### src/rtl/branch_resolve_unit.sv
// rtl/branch_resolve_unit.sv - IF/ID/EX branch tracking, EX resolution, redirect/flush and perf counters
// Predictions ride down the pipe with each instruction and are compared against the resolved next PC in EX.
module branch_resolve_unit #(
  parameter int CNT_WIDTH = 32
) (
  input  logic                 clk,
  input  logic                 rst,
  input  logic                 IM_stall,
  input  logic                 DM_stall,
  input  logic                 hazardStall,
  input  logic [15:0]          fetchPc,
  input  logic                 fetchHit,
  input  logic [15:0]          fetchTarget,
  input  logic [1:0]           idBranchType,
  input  logic                 exCondTrue,
  input  logic [15:0]          exComputedTarget,
  output logic [1:0]           exBranchType,
  output logic                 exTaken,
  output logic [15:0]          exPc,
  output logic [15:0]          exTarget,
  output logic                 redirect,
  output logic [15:0]          redirectPc,
  output logic                 flush,
  output logic [CNT_WIDTH-1:0] branchCnt,
  output logic [CNT_WIDTH-1:0] mispredCnt
);

  localparam logic [CNT_WIDTH-1:0] CNT_ONE = {{(CNT_WIDTH-1){1'b0}}, 1'b1};
  localparam logic [CNT_WIDTH-1:0] CNT_MAX = {CNT_WIDTH{1'b1}};

  logic                 r_ifid_valid;
  logic [15:0]          r_ifid_pc;
  logic                 r_ifid_pred_taken;
  logic [15:0]          r_ifid_pred_target;
  logic                 r_idex_valid;
  logic [15:0]          r_idex_pc;
  logic                 r_idex_pred_taken;
  logic [15:0]          r_idex_pred_target;
  logic [1:0]           r_idex_type;
  logic [CNT_WIDTH-1:0] r_branch_cnt;
  logic [CNT_WIDTH-1:0] r_mispred_cnt;

  logic        w_gstall;
  logic        w_act_taken;
  logic [15:0] w_pc_plus4;
  logic [15:0] w_act_next;
  logic [15:0] w_pred_next;
  logic        w_mispred;
  logic        w_cnt_en;
  logic        w_kill;

  assign w_gstall = IM_stall | DM_stall;

  always_comb begin
    w_act_taken = 1'b0;
    case (r_idex_type)
      2'b01, 2'b11: w_act_taken = 1'b1;
      2'b10:        w_act_taken = exCondTrue;
      default:      w_act_taken = 1'b0;
    endcase
  end

  assign w_pc_plus4  = r_idex_pc + 16'd4;
  assign w_act_next  = w_act_taken ? exComputedTarget : w_pc_plus4;
  assign w_pred_next = r_idex_pred_taken ? r_idex_pred_target : w_pc_plus4;
  // Comparing full next-PCs catches wrong targets as well as wrong directions.
  assign w_mispred   = r_idex_valid & (w_act_next != w_pred_next);
  assign w_kill      = w_mispred & ~w_gstall;
  assign w_cnt_en    = ~w_gstall & r_idex_valid & (r_idex_type != 2'b00);

  assign redirect     = w_kill;
  assign flush        = w_kill;
  assign redirectPc   = w_act_next;
  // JALR targets are register-dependent, so they never train the predictor.
  assign exBranchType = (r_idex_valid && (r_idex_type == 2'b01 || r_idex_type == 2'b10)) ? r_idex_type : 2'b00;
  assign exTaken      = w_act_taken;
  assign exPc         = r_idex_pc;
  assign exTarget     = exComputedTarget;
  assign branchCnt    = r_branch_cnt;
  assign mispredCnt   = r_mispred_cnt;

  always_ff @(posedge clk) begin
    if (!rst) begin
      r_ifid_valid       <= 1'b0;
      r_ifid_pc          <= 16'd0;
      r_ifid_pred_taken  <= 1'b0;
      r_ifid_pred_target <= 16'd0;
      r_idex_valid       <= 1'b0;
      r_idex_pc          <= 16'd0;
      r_idex_pred_taken  <= 1'b0;
      r_idex_pred_target <= 16'd0;
      r_idex_type        <= 2'b00;
      r_branch_cnt       <= '0;
      r_mispred_cnt      <= '0;
    end else if (!w_gstall) begin
      if (w_cnt_en) begin
        if (r_branch_cnt != CNT_MAX) r_branch_cnt <= r_branch_cnt + CNT_ONE;
        if (w_mispred && r_mispred_cnt != CNT_MAX) r_mispred_cnt <= r_mispred_cnt + CNT_ONE;
      end
      if (w_kill) begin
        r_ifid_valid <= 1'b0;
        r_idex_valid <= 1'b0;
      end else if (hazardStall) begin
        r_idex_valid <= 1'b0;
      end else begin
        r_idex_valid       <= r_ifid_valid;
        r_idex_pc          <= r_ifid_pc;
        r_idex_pred_taken  <= r_ifid_pred_taken;
        r_idex_pred_target <= r_ifid_pred_target;
        r_idex_type        <= idBranchType;
        r_ifid_valid       <= 1'b1;
        r_ifid_pc          <= fetchPc;
        r_ifid_pred_taken  <= fetchHit;
        r_ifid_pred_target <= fetchTarget;
      end
    end
  end

endmodule

### config.mk
export PLATFORM = asap7
export DESIGN_NAME = branch_resolve_unit
export DESIGN_NICKNAME = d
export VERILOG_FILES = /design/src/rtl/branch_resolve_unit.sv
export SDC_FILE = /design/constraint.sdc
export NUM_CORES = 1
export LEC_CHECK = 0
export BUFFER_PORTS_ARGS = -buffer_cell BUFx2_ASAP7_75t_R
export CAP_MARGIN = 15
export CORE_AREA = 1.2 1.2 20.1 20.3
export CORNER = TC
export CTS_CLUSTER_SIZE = 25
export DETAILED_ROUTE_END_ITERATION = 6
export DIE_AREA = 0 0 21.3 21.5
export PLACE_DENSITY = 0.59
export SETUP_SLACK_MARGIN = 50.0
export SLEW_MARGIN = 30
export SYNTH_ARGS = -nofsm -noshare
export SYNTH_HDL_FRONTEND = slang
export SYNTH_SLANG_ARGS = --single-unit
### constraint.sdc
# times in ps, capacitances in fF
create_clock -name clk -period 910 [get_ports clk]
set_input_delay 227.5 -clock clk [delete_from_list [all_inputs] [get_ports clk]]
set_output_delay 227.5 -clock clk [all_outputs]
set_load 10 [all_outputs]
==> impl_results.md, run 1 <==
* Dpl hpwl at 1940 um
* CP Capture Type: output pin
* Synth top cells by count: INVx1 (140), DFFHQNx1 (134), OA211x2 (98)
* Yosys cell types at 40
* Xor/xnor share of the synthesized area at 5.84%
* H-tree depth reported by CTS at 4
* CTS buffer count at 17
* WHS at 58.1 ps
* CORE AREA at 356 sq um
* Main combinational cell family by area after synthesis: compound AO/OA/AOI/OAI gates
* RSZ-0062 raised after global routing: false
* Iteration-0 DRC count of the detailed router at 175
* Pwr per Cell Area at 3550 nW/um^2
* Setup violations, final at 0
* First-pass GRT wire length at 3990 um
* Post-synth top area share at 37.0%
* Final min period at 849 ps
* Vias after detailed routing at 8081
* Die area at 458 sq um
* Largest net degree at the start of global routing at 118
* HP Start: branchCnt[31]
* Final Non-Filler Cells at 1144
* Simple-Gate Fraction of Synth Area at 19.8%
* Status: complete, no violations
* Starting Density at 29.6%
* Final period util at 93.3%
* Least-Margin Pin Slew at 216 ps
* Sink Count at 134
* Sequential fraction of the synthesis area at 37.0%
* Setup WS pre-CTS at 56.8 ps
* Drt total wl at 2610 um
* Row cnt at 70
* Post-synthesis adder-cell area fraction at 0%
* Clock skew at 7.55 ps
* Highest clock rate at 1180 MHz
* Cells after Synth at 863
* Hold Violations, Final at 0
* CP Launch Type: input port
* Data arrival time of the worst path at 622 ps
* Post-route setup TNS at 0 ps
* Vias per inst at 7.06
* Fin area at 124 sq um
* Worst-case clock buffer depth at 2
* Count of state elements after synthesis at 134
* Area growth from synthesis to layout at 17.5%
* CP required at 683 ps
* Max-capacitance violation count at 0
* Share of layout cells above drive strength 1 at 42.2%
* VDD IR max at 1220 uV
* Final core occ at 34.8%
* ANT cells at 0
* Slew headroom at 32.6%
* Die width at 21.3 um
* First-pass DRT Iterations at 4
* Setup ws final at 60.9 ps
* Post-placement cell count at 1112
* TritonCTS clock tree: built
* Count leader, synth: INVx1
* Peak fanout along the critical path at 26
* Synth top area cells: DFFHQNx1 (37%), OA211x2 (11%), AO21x1 (7.6%), INVx1 (5.8%), XNOR2x2 (4.3%)
* Total power at 0.440 mW
* # IOs at 174
* Final antenna-violating net count at 0
* Reg-to-Reg Start: exPc[2]
* CTS root buffer: BUFx4
* DIE HEIGHT at 21.5 um
* Critical Path Start: exCondTrue
* Top FF cell, synth: DFFHQNx1
* Leak pwr at 119 nW
* Per-cell routed wire length at 2.28 um
* Ys Warns at 1
* Gr ovfl total at 0
* Largest area contributor in the netlist: DFFHQNx1
* Crit Path Class: input port to output pin
* Fin. max-slew vios at 0
* DR DRC count at 0
* Final GP Congestion at 0.556
* Nets at 1048
* CTS clk-pin slew, worst paths at 17 ps
* Async set-reset flop share out of synthesis at 0%
* Worst Hold Class: register to register
* Compound-Gate Fraction of Synth Area at 26.1%
* Port Buf Inserts at 173
* Syn Area/Cell at 0.122 sq um
* Syn_nets at 920
* Cts hold-fix bufs at 0
* Worst skew pair latency at 89 ps
* Vias in the first global route at 7469
* GR Util All Layers at 6.85%
* Post-Place Cell Area at 117 sq um
* Mapped cell area at 106 sq um
cells in the final DEF (no fill, tap or decap), types with 4 or more instances in the layout:
master        instances
CKINVDCx6p67          4
AO21x1               87
NOR3x1                4
BUFx2               173
AOI21x1               6
AO21x2                8
BUFx3                 4
OAI21x1              33
DFFHQNx1            134
INVx5                 4
OA211x2              98
OR3x1                43
OA21x2               14
NOR2x1               17
XNOR2x2              28
NAND2x1              31
AND2x2               24
INVx1               139
OR2x2                27
XOR2x2                5
OR4x1                20
BUFx10               16
XNOR2x1               5
OR5x1                15
AND3x1               34
sequential cells by signal, summed over array words and instances, names as in the netlist:
signal / flops
exPc: 16
r_idex_valid: 1
r_idex_pred_target: 16
r_ifid_pred_taken: 1
mispredCnt: 32
r_idex_pred_taken: 1
r_ifid_pred_target: 16
r_ifid_valid: 1
branchCnt: 32
r_idex_type: 2
r_ifid_pc: 16
layout make-up:
| type | instances | area [sq um] |
|---|---|---|
| Timing Repair Buffer | 179 | 13.3 |
| Fill cell | 1763 | 232 |
| Multi-Input combinational cell | 518 | 54.8 |
| Sequential cell | 134 | 39.1 |
| Inverter | 141 | 6.23 |
| Clock buffer | 18 | 3.81 |
| Clock inverter | 14 | 2.83 |
| Tap cell | 140 | 4.08 |
kinds of logic after synthesis:
logic type	count (synthesis)
flip-flops	134
AO/OA/AOI/OAI	257
XOR/XNOR	38
AND/OR/NAND/NOR	223
buffers and inverters	211
routing by layer:
metal | global-route usage (%) | part of all wire (%) | vias up | wire, um
M7 | 0 | 0 | - | 0
M6 | 0 | 0 | 0 | 0
M5 | 2.50 | 4.6 | 0 | 119
M4 | 2.44 | 7.3 | 127 | 190
M3 | 12.8 | 46 | 398 | 1200
M2 | 15.8 | 42 | 4371 | 1100
M1 | - | - | 3185 | -
repair_timing:
item / in CTS / in global routing
setup endpoints to repair: 0 / 2
resized for setup: 0 / 1
setup buffers: 0 / 0
power breakdown:
part           switching [mW]  total, mW  leakage, nW  internal [mW]
clock                  0.0893      0.188         7.78         0.0987
combinational          0.0394     0.0685         81.7         0.0290
sequential            0.00307      0.184         29.6          0.181
worst paths after layout:
path	end	slack, ps	cells past startpoint
worst min-delay path	branchCnt[31]	58	1
worst max register to register	r_ifid_pc[15]	261	12
worst max-delay path	redirect	61	12
worst min register to register	branchCnt[31]	58	1
critical path, stage by stage:
cell,delay [ps]
BUFx2,18
INVx2,14
OA21x2,49
INVx4,37
AO21x2,39
XNOR2x2,26
OR4x1,37
OR5x1,51
NOR3x1,27
AO21x2,36
NOR2x2,14
BUFx2,37
Power figures use the tool's default switching activity.
==> inputs of run 2 (changes only) <==
--- a/config.mk
+++ b/config.mk
@@ -5,13 +5,13 @@
 export SDC_FILE = /design/constraint.sdc
 export NUM_CORES = 1
 export LEC_CHECK = 0
-export BUFFER_PORTS_ARGS = -buffer_cell BUFx2_ASAP7_75t_R
+export BUFFER_PORTS_ARGS = -buffer_cell BUFx3_ASAP7_75t_R
 export CAP_MARGIN = 15
-export CORE_AREA = 1.2 1.2 20.1 20.3
+export CORE_AREA = 3 3 21.9 22.1
 export CORNER = TC
 export CTS_CLUSTER_SIZE = 25
 export DETAILED_ROUTE_END_ITERATION = 6
-export DIE_AREA = 0 0 21.3 21.5
+export DIE_AREA = 0 0 24.9 25.1
 export PLACE_DENSITY = 0.59
 export SETUP_SLACK_MARGIN = 50.0
 export SLEW_MARGIN = 30
==> run 2 against run 1 <==
Compared with the run above:
- clock skew shrank 1.2 ps
- die area rose by 36%
- cell area up 1.6%
- total power grew 3.7%
- maximum frequency increased by 4.0%
- final cell count fell by 0.17%
- via count decreased by 1.5%
- register-to-register slack worse by 22 ps
- sequential power about the same
- wire length up 13%
- setup slack improved by 33 ps
- critical path type unchanged
==> impl_results.md, run 2 (synthesis results as in run 1) <==
* Final min period at 816 ps
* Gr busiest metal: M2
* Setup violations, final at 0
* Area of the multi-input gates at 54.8 sq um
* First-pass DRT Iterations at 4
* Port Buf Inserts at 173
* CTS root buffer: BUFx4
* Iteration-0 DRC count of the detailed router at 180
* M2 Usage GRT at 12.1%
* FF+latch area at 39.1 sq um
* Vias per inst at 6.97
* Sink Count at 134
* Status: complete, no violations
* Commonest non-fill, non-tap cell in the layout: BUFx3
* Area growth from synthesis to layout at 19.4%
* Crit Path Class: input port to output pin
* Final antenna-violating net count at 0
* Die width at 24.9 um
* Hold Violations, Final at 0
* Gr ovfl total at 0
* Switching power at 0.122 mW
* Drt total wl at 2950 um
* Setup bufs post-CTS at 0
* Worst skew pair latency at 86 ps
* Final core occ at 35.9%
* Clock share of power at 44.0%
* Clock skew at 6.33 ps
* Leak pwr at 129 nW
* VDD IR max at 1000 uV
* Setup WS pre-CTS at 96.8 ps
* Post-placement cell count at 1110
* Post-route setup TNS at 0 ps
* CTS buffer count at 17
* Dpl hpwl at 2280 um
* RSZ-0062 raised after global routing: false
* ANT cells at 0
* CORE AREA at 351 sq um
* Reg power frac at 40.4%
* # IOs at 174
* Share of layout cells above drive strength 1 at 42.2%
* Max-capacitance violation count at 0
* CTS clk-pin slew, worst paths at 15 ps
* Switching power share of the total at 26.8%
* Most frequent cells in the layout: BUFx3 (177), INVx1 (139), DFFHQNx1 (134)
* Pint at 0.334 mW
* Cts hold-fix bufs at 0
* Final GP Congestion at 0.557
* WHS at 56.8 ps
* First-pass GRT wire length at 4380 um
* Setup ws final at 93.8 ps
* Data arrival time of the worst path at 589 ps
* CP Capture Type: output pin
* Highest clock rate at 1230 MHz
* DR DRC count at 0
* Nets at 1048
* M4 usage at 3.71%
* Vias after detailed routing at 7963
* Row cnt at 69
* Post-Place Cell Area at 120 sq um
* Slew headroom at 34.0%
* Worst-case clock buffer depth at 2
* DIE HEIGHT at 25.1 um
* Final Non-Filler Cells at 1142
* Combinational Power Share at 15.6%
* Pwr per Cell Area at 3620 nW/um^2
* H-tree depth reported by CTS at 4
* Peak fanout along the critical path at 26
* CP required at 683 ps
* Final period util at 89.7%
* Fin. max-slew vios at 0
* Die area at 625 sq um
* # fillers at 1756
* Vias in the first global route at 7411
* GR Util All Layers at 5.57%
* Worst Hold Class: register to register
* Total power at 0.456 mW
* Post_cts resized at 0
* Starting Density at 30.1%
* TritonCTS clock tree: built
* CP Launch Type: input port
* Fin area at 126 sq um
* Largest net degree at the start of global routing at 87
* Grt M3 use at 9.29%
* Per-cell routed wire length at 2.58 um
* Least-Margin Pin Slew at 211 ps
==> run 2: cell count changes in the layout (fill, tap and decap cells not counted), sizes merged <==
cell,before,now
BUF,197,203
CKINVDC,6,1
INV,149,148
==> run 2: path summary, 6_finish.rpt <==
kind | endpoint | startpoint | cells after the start | slack [ps]
max reg2reg | r_idex_valid | r_idex_pred_taken | 12 | 239
max | redirect | exCondTrue | 12 | 94
min reg2reg | mispredCnt[31] | mispredCnt[31] | 1 | 57
min | mispredCnt[31] | mispredCnt[31] | 1 | 57
==> run 2: layer usage <==
layer / wire length [um] / vias up
M7: 0 / -
M2: 1170 / 4260
M1: - / 3185
M5: 178 / 0
M3: 1200 / 403
M6: 0 / 0
M4: 402 / 115
==> run 2: worst max-delay path, stage by stage <==
cell,delay [ps]
BUFx3,14
INVx2,11
OA21x2,29
INVx3,33
AO21x2,32
XNOR2x2,36
OR4x1,37
OR5x1,52
NOR3x1,28
AO21x2,38
NOR2x2,15
BUFx3,31
==> run 2: area by class of cell <==
class	count	share of cell area [%]
clock buffer	24	4.00
clock inverter	8	0.856
inverter	141	4.93
multi-input combinational	518	43.5
sequential	134	31.0
tap	138	3.19
timing repair buffer	179	12.5
==> run 2: power groups by stage <==
stage / sequential, mW / clock (mW) / combinational [mW]
CTS: 0.184 / 0.204 / 0.0719
global placement: 0.190 / 0 / 0.0717
global route: 0.184 / 0.210 / 0.0743
finish: 0.184 / 0.201 / 0.0713
detailed placement: 0.190 / 0 / 0.0718
floorplan: 0.189 / 0 / 0.0572
==> inputs of run 3 (changes only) <==
--- a/config.mk
+++ b/config.mk
@@ -12,7 +12,6 @@
 export CTS_CLUSTER_SIZE = 25
 export DETAILED_ROUTE_END_ITERATION = 6
 export DIE_AREA = 0 0 24.9 25.1
-export PLACE_DENSITY = 0.59
 export SETUP_SLACK_MARGIN = 50.0
 export SLEW_MARGIN = 30
 export SYNTH_ARGS = -nofsm -noshare
==> run 3 against run 2 <==
Compared with the run above:
- global-route usage is essentially flat
- worst hold slack better by 1.9 ps
- cell area is 0.50% higher
- wire length is 0.64% lower
- non-clock buffer count up 2
- setup slack lost 21 ps
- clock skew grew 0.97 ps
- critical path depth did not move
- total power is 4.3% higher
- via count is 0.62% lower
==> impl_results.md, run 3 (synthesis results as in run 1) <==
* Status: complete, no violations
* CP required at 683 ps
* Port Buf Inserts at 173
* Area of the multi-input gates at 54.8 sq um
* Max-capacitance violation count at 0
* Sink Count at 134
* # fillers at 1744
* Worst-case clock buffer depth at 2
* Final Non-Filler Cells at 1143
* Highest clock rate at 1190 MHz
* Cell family with the largest share of critical-path delay: simple AND/OR/NAND/NOR gates
* Final core occ at 36.1%
* VDD IR max at 1370 uV
* Vias in the first global route at 7267
* Final period util at 92.0%
* Die area at 625 sq um
* H-tree depth reported by CTS at 4
* Setup violations, final at 0
* Largest net degree at the start of global routing at 117
* Vias per inst at 6.92
* ANT cells at 0
* Starting Density at 30.1%
* Final antenna-violating net count at 0
* Reg power frac at 38.7%
* Nets at 1050
* CTS clk-pin slew, worst paths at 15 ps
* Vias after detailed routing at 7914
* Worst path slowest cell: OR5x1
* Drt total wl at 2930 um
* Least-Margin Pin Slew at 183 ps
* CORE AREA at 351 sq um
* Iteration-0 DRC count of the detailed router at 246
* Crit path largest cell delay at 52 ps
* First-pass DRT Iterations at 4
* Routed wl M3 at 1220 um
* Row cnt at 69
* First-pass GRT wire length at 4340 um
* Slew headroom at 42.8%
* CP Capture Type: output pin
* Data arrival time of the worst path at 609 ps
* Switching power share of the total at 24.6%
* GR Util All Layers at 5.52%
* Setup WS pre-CTS at 55.9 ps
* CTS root buffer: BUFx4
* CP bufs+invs at 4
* Final GP Congestion at 0.557
* Per-cell routed wire length at 2.56 um
* Hold Violations, Final at 0
* DR DRC count at 0
* Worst Hold Class: register to register
* TritonCTS clock tree: built
* # IOs at 174
* Most frequent cells in the layout: BUFx3 (179), INVx1 (139), DFFHQNx1 (134)
* M2 Wirelength at 1160 um
* Dpl hpwl at 2280 um
* Clock share of power at 46.2%
* Post-placement cell count at 1109
* Cts hold-fix bufs at 0
* Leak pwr at 130 nW
* FF+latch area at 39.1 sq um
* Commonest non-fill, non-tap cell in the layout: BUFx3
* Setup ws final at 73.1 ps
* Gr ovfl total at 0
* Share of layout cells above drive strength 1 at 42.3%
* Combinational Power Share at 15.1%
* CP cell instances: BUFx3 -> INVx2 -> OA21x2 -> INVx5 -> AO21x2 -> XNOR2x2 -> OR4x1 -> OR5x1 -> NOR3x1 -> AO21x2 -> NOR2x2 -> BUFx3
* RSZ-0062 raised after global routing: false
* Pwr per Cell Area at 3760 nW/um^2
* CTS buffer count at 17
* Worst skew pair latency at 86 ps
* Pint at 0.359 mW
* CP Launch Type: input port
* Post-route setup TNS at 0 ps
* Clock skew at 7.29 ps
* Peak fanout along the critical path at 26
* Routed wl M4 at 362 um
* Die width at 24.9 um
* Switching power at 0.117 mW
* Area growth from synthesis to layout at 20.0%
* DIE HEIGHT at 25.1 um
* Fin. max-slew vios at 0
* Final min period at 837 ps
* Crit Path Class: input port to output pin
[run 3: cell count changes in the layout (fill, tap and decap cells not counted), sizes merged]
cell	delta
BUF	+4
INV	-2
CKINVDC	-1
[run 3: final timing paths]
path | slack (ps) | startpoint | end | cells past startpoint
worst max register to register | 296 | exPc[3] | mispredCnt[25] | 11
worst min register to register | 59 | mispredCnt[31] | mispredCnt[31] | 1
worst min-delay path | 59 | mispredCnt[31] | mispredCnt[31] | 1
worst max-delay path | 73 | exCondTrue | flush | 12
[run 3: area by class of cell]
class / count / share of cell area (%)
Timing Repair Buffer: 181 / 12.6
Sequential cell: 134 / 30.9
Clock buffer: 26 / 4.83
Tap cell: 138 / 3.18
Multi-Input combinational cell: 518 / 43.3
Inverter: 141 / 4.93
Clock inverter: 5 / 0.346
[run 3: power by group through the flow]
stage	Clock (mW)	Combinational [mW]	Sequential, mW
after floorplan	0	0.0572	0.189
after global placement	0	0.0720	0.190
after detailed placement	0	0.0720	0.190
after CTS	0.223	0.0722	0.184
after global routing	0.228	0.0751	0.184
final	0.220	0.0718	0.184
[run 3: per-stage QoR]
step / power [mW] / area [sq um] / hold WS, ps
4_1_cts: 0.479 / 126 / 60.0
5_1_grt: 0.488 / 127 / 61.5
3_3_place_gp: 0.262 / 120 / 57.7
6_report: 0.476 / 127 / 58.7
3_5_place_dp: 0.262 / 120 / 59.5
2_1_floorplan: 0.246 / 106 / 54.6
[run 3: per-layer routing]
layer | up-vias | share of wire, % | global-route usage [%]
M4 | 116 | 12 | 3.38
M3 | 369 | 42 | 9.48
M1 | 3191 | - | -
M7 | - | 0 | 0
M2 | 4236 | 39 | 12.0
M5 | 2 | 6.5 | 2.45
M6 | 0 | 0 | 0
[run 3: repair_timing]
item / in CTS / in global routing
gates resized for setup: 0 / 2
setup buffers: 0 / 3
setup endpoints to repair: 0 / 2
hold endpoints to repair: 0 / 0
